--- config.mk ---
export PLATFORM = asap7
export DESIGN_NAME = muldiv_unit
export DESIGN_NICKNAME = d
export VERILOG_FILES = /design/src/rtl/muldiv_unit.sv
export SDC_FILE = /design/constraint.sdc
export NUM_CORES = 1
export LEC_CHECK = 0
export BUFFER_PORTS_ARGS = -buffer_cell BUFx2_ASAP7_75t_R
export CORE_MARGIN = 2
export CORE_UTILIZATION = 45
export CORNER = TC
export DETAILED_ROUTE_END_ITERATION = 10
export GPL_ROUTABILITY_DRIVEN = 1
export PLACE_DENSITY = 0.64
export SLEW_MARGIN = 20
export SYNTH_ARGS = -nofsm -noshare
export SYNTH_HDL_FRONTEND = slang
export SYNTH_SLANG_ARGS = --single-unit
--- constraint.sdc ---
# times in ps, capacitances in fF
create_clock -name clk_i -period 1360 [get_ports clk_i]
set_clock_uncertainty 15 [all_clocks]
set_input_delay 272 -clock clk_i [delete_from_list [all_inputs] [get_ports clk_i]]
set_output_delay 272 -clock clk_i [all_outputs]
set_load 1 [all_outputs]
--- src/rtl/muldiv_unit.sv ---
// Iterative RV32M multiply/divide unit: radix-2 restoring divide, shift-add multiply.
// Define MULDIV_FAST_MUL_EN to replace the iterative multiply with a single-cycle 33x33 product.
module muldiv_unit #(
  parameter int unsigned XLEN = 32
) (
  input  logic            clk_i,
  input  logic            rst_i,
  input  logic            start_i,
  input  logic            flush_i,
  input  logic [2:0]      op_i,
  input  logic [XLEN-1:0] src_a_i,
  input  logic [XLEN-1:0] src_b_i,
  output logic            busy_o,
  output logic            valid_o,
  output logic [XLEN-1:0] result_o
);

  typedef enum logic [1:0] {StIdle, StCalc, StFin, StDone} state_e;

  state_e              state_q, state_d;
  logic [2:0]          op_q, op_d;
  logic [5:0]          cnt_q, cnt_d;
  logic [2*XLEN-1:0]   acc_q, acc_d;
  logic [XLEN-1:0]     opb_q, opb_d;
  logic                sa_q, sa_d;
  logic                sb_q, sb_d;
  logic [XLEN-1:0]     result_q, result_d;

  // Operand decode at accept
  logic            is_div, a_signed, b_signed, sign_a, sign_b;
  logic [XLEN-1:0] a_mag, b_mag;
  logic            div_zero, div_ovf, accept;

  always_comb begin
    is_div   = op_i[2];
    a_signed = is_div ? ~op_i[0] : (op_i[1:0] != 2'b11);
    b_signed = is_div ? ~op_i[0] : ~op_i[1];
    sign_a   = a_signed & src_a_i[XLEN-1];
    sign_b   = b_signed & src_b_i[XLEN-1];
    a_mag    = sign_a ? -src_a_i : src_a_i;
    b_mag    = sign_b ? -src_b_i : src_b_i;
    div_zero = (src_b_i == '0);
    div_ovf  = ~op_i[0] && (src_a_i == {1'b1, {(XLEN-1){1'b0}}}) && (src_b_i == '1);
    accept   = start_i && ((state_q == StIdle) || (state_q == StDone));
  end

`ifdef MULDIV_FAST_MUL_EN
  logic signed [2*XLEN+1:0] fast_a, fast_b, fast_prod;
  logic                     unused_fast;
  always_comb begin
    fast_a    = {{(XLEN+1){sign_a}}, src_a_i};
    fast_b    = {{(XLEN+1){sign_b}}, src_b_i};
    fast_prod = fast_a * fast_b;
  end
  assign unused_fast = ^fast_prod[2*XLEN+1:2*XLEN];
`endif

  // One iteration of each datapath
  logic [XLEN:0]     mul_sum, rem_sh, div_diff;
  logic [2*XLEN-1:0] mul_next, div_next;

  always_comb begin
    mul_sum  = {1'b0, acc_q[2*XLEN-1:XLEN]} + (acc_q[0] ? {1'b0, opb_q} : '0);
    mul_next = {mul_sum, acc_q[XLEN-1:1]};
    rem_sh   = acc_q[2*XLEN-1:XLEN-1];
    div_diff = rem_sh - {1'b0, opb_q};
    div_next = div_diff[XLEN] ? {rem_sh[XLEN-1:0], acc_q[XLEN-2:0], 1'b0}
                              : {div_diff[XLEN-1:0], acc_q[XLEN-2:0], 1'b1};
  end

  // Sign fix-up for the final result
  logic [2*XLEN-1:0] prod_fix;
  logic [XLEN-1:0]   quo_fix, rem_fix;

  always_comb begin
    prod_fix = (sa_q ^ sb_q) ? -acc_q : acc_q;
    quo_fix  = (sa_q ^ sb_q) ? -acc_q[XLEN-1:0] : acc_q[XLEN-1:0];
    rem_fix  = sa_q ? -acc_q[2*XLEN-1:XLEN] : acc_q[2*XLEN-1:XLEN];
  end

  always_comb begin
    state_d  = state_q;
    op_d     = op_q;
    cnt_d    = cnt_q;
    acc_d    = acc_q;
    opb_d    = opb_q;
    sa_d     = sa_q;
    sb_d     = sb_q;
    result_d = result_q;
    unique case (state_q)
      StIdle, StDone: begin
        state_d = StIdle;
        if (accept) begin
          op_d    = op_i;
          sa_d    = sign_a;
          sb_d    = sign_b;
          cnt_d   = '0;
          acc_d   = {{XLEN{1'b0}}, (is_div ? a_mag : b_mag)};
          opb_d   = is_div ? b_mag : a_mag;
          state_d = StCalc;
          if (is_div && div_zero) begin
            result_d = op_i[1] ? src_a_i : '1;
            state_d  = StDone;
          end else if (is_div && div_ovf) begin
            result_d = op_i[1] ? '0 : src_a_i;
            state_d  = StDone;
          end
`ifdef MULDIV_FAST_MUL_EN
          else if (!is_div) begin
            result_d = (op_i[1:0] == 2'b00) ? fast_prod[XLEN-1:0]
                                            : fast_prod[2*XLEN-1:XLEN];
            state_d  = StDone;
          end
`endif
        end
      end
      StCalc: begin
        acc_d = op_q[2] ? div_next : mul_next;
        if (cnt_q == 6'd31) begin
          state_d = StFin;
        end else begin
          cnt_d = cnt_q + 6'd1;
        end
      end
      StFin: begin
        if (op_q[2]) begin
          result_d = op_q[1] ? rem_fix : quo_fix;
        end else begin
          result_d = (op_q[1:0] == 2'b00) ? prod_fix[XLEN-1:0] : prod_fix[2*XLEN-1:XLEN];
        end
        state_d = StDone;
      end
      default: state_d = StIdle;
    endcase
    // Flush wins over any accept or completion in the same cycle
    if (flush_i) begin
      state_d  = StIdle;
      result_d = result_q;
    end
  end

  always_ff @(posedge clk_i) begin
    if (rst_i) begin
      state_q  <= StIdle;
      op_q     <= '0;
      cnt_q    <= '0;
      acc_q    <= '0;
      opb_q    <= '0;
      sa_q     <= 1'b0;
      sb_q     <= 1'b0;
      result_q <= '0;
    end else begin
      state_q  <= state_d;
      op_q     <= op_d;
      cnt_q    <= cnt_d;
      acc_q    <= acc_d;
      opb_q    <= opb_d;
      sa_q     <= sa_d;
      sb_q     <= sb_d;
      result_q <= result_d;
    end
  end

  assign busy_o   = (state_q == StCalc) || (state_q == StFin);
  assign valid_o  = (state_q == StDone);
  assign result_o = result_q;

endmodule

==> qor.csv, run 1 <==
stage,metric,value,unit
synth,syn_nets,2532,
synth,avgSynthCellArea,0.1148,um2
clock_network,postCtsResizedCells,0,
layout,final_nets,2463,
routing,route.detailed.drc,0,
power_and_ir_drop,ir_drop,0.8456,mV
clock_network,clkLatencyLatePin,87,ps
worst_setup_path,required,1410,ps
routing,wl,8708,um
worst_setup_path,worstPathArrival,861,ps
power_and_ir_drop,clkPwrFrac,28.7,%
power_and_ir_drop,power_leakage,273.6,nW
timing,timing.slew.headroom,25.81,%
layout,final-seq-area,41.17,um2
routing,wirelength_m2,3096,um
synth,syn-cell-area,282.3,um2
synth,syn_inst,2459,
synth,yosysSeqAreaShare,14.56,%
layout,mostFrequentLayoutCells,"XNOR2x2, AO21x1, NAND2x1",
clock_network,cts_setup_buffers,0,
clock_network,cts_tree,done,
placed_design,dp_cells,2547,
worst_setup_path,path_buf_inv,2,
synth,synth-xor-area-share,15.74,%
synth,synth_fa_ha_area_share,3.166,%
synth,yosys.area_share.simple,25.96,%
clock_network,cts.sinks,141,
power_and_ir_drop,p_sw,0.0002236,W
routing,viasPerCell,9.315,
floorplan,row_count,92,
layout,drive_gt1_share,43.82,%
worst_setup_path,crit_family,simple AND/OR/NAND/NOR gates,
worst_setup_path,slowest_stage,INVx1,
floorplan,start_util,45.55,%
routing,routedWlPerCell,3.366,um
global_routing,grt_pass1_vias,20503,
floorplan,die_area,843.7,um2
timing,period_minus_slack,811.3,ps
routing,drt_iter0_markers,790,
clock_network,numCtsBuffers,17,
layout,multi_input_area,218.2,um2
clock_network,cts.clk_slew.worst_paths,13,ps
layout,n_antenna_cell,0,
layout,fillers,3210,
floorplan,die_y,29.05,um
routing,m4_wirelength,1097,um
timing,timing.fmax,1233,MHz
clock_network,max-clock-path-buffers,2,
clock_network,cts_hold_buf,0,
global_routing,grt_pass1_wl,12480,um
synth,synth_compound_area_share,32.43,%
power_and_ir_drop,p_sw_share,36.28,%
layout,syn_to_final_growth,2.995,%
routing,drtAntennaViolNets,0,
power_and_ir_drop,p_per_area,2120,mW/mm2
power_and_ir_drop,p_seq_share,26.3,%
floorplan,die_w,29.05,um
timing,finalHoldViolations,0,
worst_setup_path,critical-path-max-stage-delay,134,ps
worst_setup_path,critPathMaxFanout,20,
timing,finalSetupTns,0,ps
synth,ys.flop_type,DFFHQNx1,
floorplan,core_area,619.7,um2
job,maxCapViolations,0,
placed_design,place_hpwl,6682,um
layout,mostFrequentLayoutCell,XNOR2x2,
placed_design,dpl_cell_area,280.9,um2
floorplan,io_pins,105,
worst_setup_path,crit_path_frequent_cell,OR4x1,
global_routing,grt_max_degree,75,
routing,via_count,24098,
worst_setup_path,start_kind,input port,
power_and_ir_drop,p_comb_share,45.0,%
global_routing,grt_use_total,12.02,%
synth,yosysWarnings,1,
clock_network,cts.htree.levels,4,
worst_hold_path,hp-class,register to register,
placed_design,numPortBuffers,104,
timing,slew_viol_final,0,
timing,finalCritPeriodShare,59.66,%
clock_network,clk_root_buffer_cell,BUFx8,
worst_setup_path,end_kind,register,
worst_setup_path,path_cells,BUFx2 -> OR4x1 -> OR5x1 -> OR4x1 -> OR2x2 -> OR4x1 -> INVx1 -> MAJx2 -> AND2x2 -> AO21x1 -> OA211x2,
timing,fin_hold_ws,39.14,ps
layout,stdcell_count,2587,
outcome,status,completed,
synth,async_flop_share,0,%
timing,worst_pin_slew,237.4,ps
power_and_ir_drop,p_int,0.0003925,W
placed_design,routabilityCongestion,0.6361,
synth,ys_types,43,
routing,first_pass_iters,4,
synth,synth_comb_area_leader,compound AO/OA/AOI/OAI gates,
synth,ys_seq_elements,141,
timing,setup_viol,0,
layout,final_cell_area,290.8,um2
timing,rsz0062_at_grt,no,
global_routing,grt_overflow_total,0,
worst_setup_path,criticalPathCategory,input port to register,
routing,wl_m3,4203,um
final timing paths:
kind / from / to / slack, ps / depth (start not counted)
setup / recovery: src_b_i[0] / result_o[23] / 549 / 11
hold / removal: cnt_q[5] / cnt_q[5] / 39 / 1
setup reg to reg: acc_q[42] / acc_q[32] / 670 / 11
hold reg to reg: cnt_q[5] / cnt_q[5] / 39 / 1
cells in the mapped netlist (14+ instances only):
master	count	share of area, %
AO22x1	22	1.0
XOR2x2	62	3.5
AND3x1	99	3.1
OA211x2	178	7.4
OR3x1	111	3.4
OA21x2	99	3.6
AO21x1	211	6.5
AO221x1	43	2.2
DFFHQNx1	141	15
AOI211x1	36	2.2
AND2x2	178	5.5
OAI22x1	14	0.72
NAND2x1	182	5.6
MAJx2	65	3.0
AND5x1	24	0.99
INVx1	163	2.5
OAI21x1	45	1.9
BUFx2	212	5.5
NOR2x1	88	2.7
XNOR2x2	215	12
AO32x1	60	2.5
AOI21x1	30	1.2
OR2x2	54	1.7
AND4x1	51	1.8
area by class of cell:
| class | count | area share [%] |
|---|---|---|
| Clock buffer | 25 | 2.417 |
| Clock inverter | 7 | 0.3360 |
| Inverter | 163 | 2.462 |
| Multi-Input combinational cell | 1939 | 75.04 |
| Sequential cell | 141 | 14.16 |
| Tap cell | 184 | 1.845 |
| Timing Repair Buffer | 128 | 3.736 |
power by group through the flow:
stage	Combinational (W)	Clock, W	Sequential (W)
3_3_place_gp	0.000268	0	0.000165
5_1_grt	0.000286	0.000182	0.000163
2_1_floorplan	0.000251	0	0.000146
3_5_place_dp	0.000270	0	0.000165
4_1_cts	0.000271	0.000177	0.000162
6_report	0.000277	0.000177	0.000162
metrics by stage:
| step | setup slack, ps | util [%] | power [W] |
|---|---|---|---|
| after global routing | 542.6 | 46.92 | 0.0006308 |
| final | 548.7 | 46.92 | 0.0006164 |
| after floorplan | 634.1 | - | 0.0003974 |
| after detailed placement | 477.7 | 45.33 | 0.0004350 |
| after CTS | 558.1 | 46.62 | 0.0006102 |
| after global placement | 481.7 | 45.33 | 0.0004333 |
worst register-to-register path: stages, from the launching register on:
cell      delay, ps
DFFHQNx1        121
INVx1            79
AO22x1           50
AO32x1           37
AO22x1           28
AO21x1           44
AOI221x1         64
OR3x1            56
BUFx3            60
AND2x2           52
XNOR2x2          34
AO222x2          42
registers in the layout (all words and copies together) (netlist names):
signal	flops
op_q	3
sb_q	1
result_o	32
sa_q	1
acc_q	64
cnt_q	6
state_q	2
opb_q	32
logic make-up after synthesis:
group | count (synthesis)
flip-flops | 141
AO/OA/AOI/OAI | 783
buffers and inverters | 379
XOR/XNOR | 277
adder cells (fa/ha/maj) | 67
AND/OR/NAND/NOR | 812
metal layers:
| layer | GRT usage [%] | vias up | part of all wire, % |
|---|---|---|---|
| M7 | 0 | - | 0 |
| M3 | 24.03 | 1900 | 48 |
| M5 | 3.217 | 2 | 3.5 |
| M2 | 26.99 | 13325 | 36 |
| M4 | 4.205 | 198 | 13 |
| M1 | - | 8673 | - |
| M6 | 0 | 0 | 0.023 |
Power figures use the tool's default switching activity.
==> run 2: changes to the inputs <==
Settings changed: PLACE_DENSITY 0.64 to 0.66.
Clock period 1360 ps to 746 ps, I/O delays scaled along.
==> qor.csv, run 2 (synthesis results as in run 1) <==
stage,metric,value,unit,change
outcome,status,completed,,
layout,final_nets,2488,,+1.0%
timing,timing.slew.headroom,24.33,%,-1.5 points
clock_network,clk_root_buffer_cell,BUFx8,,
worst_setup_path,r2r_cells,11,,unchanged
clock_network,numCtsBuffers,17,,unchanged
layout,drive_gt1_share,44.40,%,+0.58 points
worst_setup_path,critPathMaxFanout,19,,-5.0%
power_and_ir_drop,p_per_area,3780,mW/mm2,+78%
clock_network,cts.sinks,141,,unchanged
power_and_ir_drop,ir_drop,1.476,mV,+75%
power_and_ir_drop,power_leakage,275.6,nW,+0.74%
worst_setup_path,start_kind,input port,,
worst_setup_path,path_cells,BUFx2 -> OR4x1 -> OR5x1 -> OR5x1 -> OR3x1 -> OR4x1 -> OAI21x1 -> AO21x2 -> NAND2x1 -> BUFx3 -> AND2x2 -> OA21x2,,
layout,syn_to_final_growth,3.254,%,
timing,rsz0062_at_grt,no,,
job,maxCapViolations,0,,unchanged
timing,timing.fmax,1553,MHz,
layout,final-seq-area,41.17,um2,unchanged
global_routing,grt_max_degree,78,,+4.0%
layout,largest_register_ffs,64,,unchanged
timing,slew_viol_final,0,,unchanged
worst_setup_path,critical-path-max-stage-delay,68,ps,-66 ps
placed_design,routabilityCongestion,0.6285,,-1.2%
clock_network,cts_setup_buffers,0,,unchanged
worst_setup_path,end_kind,register,,
global_routing,grt_pass1_vias,20452,,-0.25%
global_routing,grt_overflow_total,0,,unchanged
layout,final_cell_area,291.5,um2,+0.25%
clock_network,cts.htree.levels,4,,unchanged
power_and_ir_drop,p_sw,0.0004070,W,+82%
power_and_ir_drop,p_seq_share,26.2,%,about the same
routing,route.detailed.drc,0,,unchanged
power_and_ir_drop,p_int,0.0006944,W,+77%
routing,viasPerCell,9.335,,+0.21%
clock_network,postCtsResizedCells,0,,unchanged
layout,top_register,acc_q,,
worst_hold_path,hp-class,register to register,,
routing,drt_iter0_markers,736,,-6.8%
worst_setup_path,rrSetupSlack,108,ps,-562 ps
clock_network,cts_tree,done,,
timing,worst_pin_slew,242.2,ps,+4.748 ps
worst_setup_path,worstPathArrival,701,ps,-160 ps
power_and_ir_drop,p_sw_share,36.94,%,+0.66 points
timing,setup_viol,0,,unchanged
worst_setup_path,slowest_stage,OR5x1,,
layout,fillers,3151,,-1.8%
timing,period_minus_slack,644.1,ps,
floorplan,core_area,619.7,um2,unchanged
worst_setup_path,crit_family,simple AND/OR/NAND/NOR gates,,
power_and_ir_drop,clkPwrFrac,27.6,%,-1.1 points
timing,finalSetupTns,0,ps,unchanged
worst_hold_path,whs_path_depth,1,,unchanged
layout,multi_input_area,218.2,um2,unchanged
timing,finalCritPeriodShare,86.34,%,
placed_design,place_hpwl,6655,um,-0.41%
layout,stdcell_count,2612,,+0.97%
worst_setup_path,required,803,ps,-607 ps
routing,first_pass_iters,5,,+1
timing,finalHoldViolations,0,,unchanged
floorplan,row_count,92,,unchanged
layout,n_antenna_cell,0,,unchanged
layout,mostFrequentLayoutCells,"XNOR2x2, AO21x1, NAND2x1",,
clock_network,cts.clk_slew.worst_paths,13,ps,about the same
power_and_ir_drop,power,0.001102,W,+79%
clock_network,clkLatencyLatePin,87,ps,about the same
power_and_ir_drop,p_comb_share,46.2,%,+1.2 points
placed_design,dp_cells,2580,,+1.3%
routing,wl,8633,um,-0.86%
worst_setup_path,criticalPathCategory,input port to register,,
worst_hold_path,min_to,cnt_q[5],,
worst_setup_path,reg2reg_from,acc_q[38],,
placed_design,dpl_cell_area,284.0,um2,+1.1%
layout,mostFrequentLayoutCell,XNOR2x2,,
worst_setup_path,path_buf_inv,2,,unchanged
global_routing,grt_use_total,11.93,%,-0.095 points
worst_hold_path,min_from,cnt_q[5],,
floorplan,start_util,45.55,%,unchanged
placed_design,numPortBuffers,104,,unchanged
worst_setup_path,timing.rr.end,acc_q[59],,
floorplan,die_y,29.05,um,unchanged
timing,fin_hold_ws,38.78,ps,-0.3640 ps
clock_network,max-clock-path-buffers,2,,unchanged
clock_network,cts_hold_buf,0,,unchanged
routing,drtAntennaViolNets,0,,unchanged
floorplan,io_pins,105,,unchanged
routing,routedWlPerCell,3.305,um,-1.8%
floorplan,die_area,843.7,um2,unchanged
global_routing,grt_pass1_wl,12390,um,-0.74%
routing,via_count,24382,,+1.2%
floorplan,die_w,29.05,um,unchanged
-- run 2: cell count changes in the layout (fill, tap and decap cells not counted), moves of 3 or more --
cell	delta
BUFx16f	-4
BUFx4f	+3
BUFx3	+29
BUFx2	-4
-- run 2: area by class of cell --
type | count | area share (%)
clock inverters | 9 | 0.3651
inverters | 163 | 2.456
repair buffers | 153 | 4.157
well taps | 184 | 1.841
flip-flops and latches | 141 | 14.13
multi-input cells | 1939 | 74.86
clock buffers | 23 | 2.201
-- run 2: metal layers --
metal,share of wire [%],track usage (%),wire (um)
M6,0.070,0,6
M4,13,4.159,1158
M3,48,23.60,4115
M2,35,27.23,3055
M7,0,0,0
M5,3.4,3.018,297
-- run 2: per-stage QoR --
step | setup slack [ps] | util (%)
detailed placement | 33.67 | 45.83
CTS | 116.9 | 47.04
global route | 98.09 | 47.04
global placement | 42.75 | 45.83
floorplan | 138.5 | -
finish | 101.9 | 47.04
-- run 2: power by group through the flow --
stage	Sequential, W	Clock, W	Combinational (W)
detailed placement	0.000293	0	0.000501
CTS	0.000287	0.000305	0.000502
finish	0.000288	0.000304	0.000509
floorplan	0.000267	0	0.000457
global route	0.000289	0.000313	0.000524
global placement	0.000293	0	0.000498
-- run 2: worst max path at each step --
stage / to / start / slack, ps / depth (start not counted)
after detailed placement: result_o[12] / src_a_i[0] / 34 / 12
after CTS: result_o[12] / src_a_i[0] / 117 / 12
final: result_o[12] / src_a_i[0] / 102 / 12
after global placement: result_o[12] / src_a_i[0] / 43 / 12
after global routing: result_o[17] / src_a_i[0] / 98 / 12
after floorplan: acc_q[53] / acc_q[0] / 139 / 17
==> run 3: changes to the inputs <==
Settings changed: CAP_MARGIN set to 20, CORE_UTILIZATION 45 to 57, PLACE_DENSITY 0.66 to 0.8.
==> qor.csv, run 3 (synthesis results as in run 1) <==
stage,metric,value,unit,change
placed_design,dp_slack,70.68,ps,+37.02 ps
layout,n_antenna_cell,0,,unchanged
clock_network,clkLatencyLatePin,87,ps,about the same
layout,top_register,acc_q,,
global_routing,grt_use_total,13.15,%,+1.2 points
floorplan,start_util,58.16,%,+13 points
routing,viasPerCell,9.377,,+0.45%
layout,multi_input_area,218.2,um2,unchanged
worst_setup_path,crit_path_frequent_cell,OR3x1,,
clock_network,cts.sinks,141,,unchanged
layout,final-seq-area,41.16,um2,about the same
floorplan,die_y,26.25,um,-9.6%
worst_setup_path,critical-path-max-stage-delay,91,ps,+23 ps
global_routing,grt_pass1_wl,11720,um,-5.4%
job,maxCapViolations,0,,unchanged
worst_setup_path,path_cells,INVx1 -> AO22x1 -> AO32x1 -> OA21x2 -> AO21x1 -> AOI221x1 -> OR3x1 -> BUFx3 -> OR3x1 -> OA211x2 -> OAI22x1,,
layout,mostFrequentLayoutCells,"XNOR2x2, AO21x1, NAND2x1",,
routing,route.detailed.drc,0,,unchanged
timing,finalSetupTns,0,ps,unchanged
worst_setup_path,slowest_stage,OR3x1,,
floorplan,row_count,81,,-12%
global_routing,grt_pass1_vias,20685,,+1.1%
worst_setup_path,end_kind,register,,
floorplan,die_area,689.3,um2,-18%
worst_setup_path,start_kind,register,,
routing,drt_iter0_markers,776,,+5.4%
worst_setup_path,critPathMaxFanout,17,,-2
power_and_ir_drop,p_per_area,3819,mW/mm2,+1.0%
worst_setup_path,path_buf_inv,2,,unchanged
clock_network,cts_hold_buf,0,,unchanged
power_and_ir_drop,ir_drop,2.207,mV,+49%
global_routing,grt_max_degree,81,,+3.8%
worst_hold_path,hp-class,register to register,,
clock_network,numCtsBuffers,17,,unchanged
timing,slew_viol_final,0,,unchanged
layout,drive_gt1_share,44.35,%,-0.046 points
floorplan,io_pins,105,,unchanged
layout,largest_register_ffs,64,,unchanged
placed_design,routabilityCongestion,0.6326,,+0.65%
routing,via_count,24267,,-0.47%
timing,period_minus_slack,642.7,ps,-1.320 ps
outcome,status,completed,,
routing,first_pass_iters,4,,-1
timing,worst_pin_slew,264.3,ps,+22.14 ps
worst_setup_path,required,790,ps,-13 ps
timing,finalCritPeriodShare,86.16,%,-0.18 points
clock_network,postCtsResizedCells,0,,unchanged
timing,finalHoldViolations,0,,unchanged
routing,drtAntennaViolNets,0,,unchanged
clock_network,cts_tree,done,,
worst_setup_path,crit_family,compound AO/OA/AOI/OAI gates,,
layout,final_nets,2486,,-0.080%
worst_setup_path,worstPathArrival,687,ps,-14 ps
timing,rsz0062_at_grt,no,,
routing,routedWlPerCell,3.070,um,-7.1%
placed_design,dpl_cell_area,282.9,um2,-0.37%
layout,post-route-util,60.02,%,+13 points
timing,timing.fmax,1556,MHz,+0.21%
timing,timing.slew.headroom,17.41,%,-6.9 points
clock_network,max-clock-path-buffers,2,,unchanged
layout,mostFrequentLayoutCell,XNOR2x2,,
global_routing,grt_overflow_total,0,,unchanged
layout,fillers,2518,,-20%
timing,setup_viol,0,,unchanged
clock_network,cts.clk_slew.worst_paths,14,ps,about the same
timing,worst_slack,103.3,ps,+1.320 ps
power_and_ir_drop,power_leakage,276.9,nW,+0.45%
clock_network,cts_setup_buffers,0,,unchanged
worst_setup_path,criticalPathCategory,register to register,,
floorplan,core_area,485.4,um2,-22%
floorplan,die_w,26.25,um,-9.6%
placed_design,place_hpwl,6085,um,-8.6%
power_and_ir_drop,power,0.001113,W,+0.99%
routing,wl,7946,um,-8.0%
layout,final_cell_area,291.3,um2,about the same
placed_design,numPortBuffers,104,,unchanged
clock_network,cts.htree.levels,4,,unchanged
layout,syn_to_final_growth,3.202,%,about the same
clock_network,clk_root_buffer_cell,BUFx8,,
[run 3: cell count changes in the layout (fill, tap and decap cells not counted), sizes merged]
cell / before / now
CKINVDC: 1 / 0
BUF: 176 / 175
[run 3: final timing paths]
| kind | end | cells past startpoint | slack, ps | from |
|---|---|---|---|---|
| max | acc_q[59] | 11 | 103 | acc_q[36] |
| min | cnt_q[5] | 1 | 40 | cnt_q[5] |
| max reg2reg | acc_q[59] | 11 | 103 | acc_q[36] |
| min reg2reg | cnt_q[5] | 1 | 40 | cnt_q[5] |
[run 3: final cells by class]
| type | instances | area share (%) |
|---|---|---|
| timing repair buffer | 151 | 4.239 |
| sequential | 141 | 14.13 |
| clock inverter | 8 | 0.2652 |
| multi-input combinational | 1939 | 74.89 |
| inverter | 163 | 2.457 |
| tap | 162 | 1.621 |
| clock buffer | 24 | 2.397 |
[run 3: through the flow]
step	cells	hold WS, ps
after global routing	2588	41.52
after CTS	2586	39.67
final	2588	39.95
after detailed placement	2554	39.57
after floorplan	2459	37.14
after global placement	2554	39.00
[run 3: worst reg2reg max path: stages (launching register included)]
cell	delay, ps
DFFHQNx1	86
INVx1	62
AO22x1	36
AO32x1	29
OA21x2	30
AO21x1	45
AOI221x1	72
OR3x1	93
BUFx3	58
OR3x1	41
OA211x2	38
OAI22x1	16
[run 3: report_power, final]
part           internal (W)  leakage (nW)  switching (W)
registers          0.000249          31.7      0.0000394
logic              0.000258           233       0.000242
clock network      0.000205          11.9       0.000119
[run 3: routing by layer]
| metal | wire (um) | global-route usage [%] | up-vias |
|---|---|---|---|
| M1 | - | - | 8719 |
| M5 | 237 | 2.839 | 2 |
| M3 | 3995 | 27.53 | 2300 |
| M4 | 1235 | 3.667 | 207 |
| M2 | 2471 | 29.46 | 13037 |
| M7 | 6 | 0.09662 | - |
| M6 | 0 | 0 | 2 |
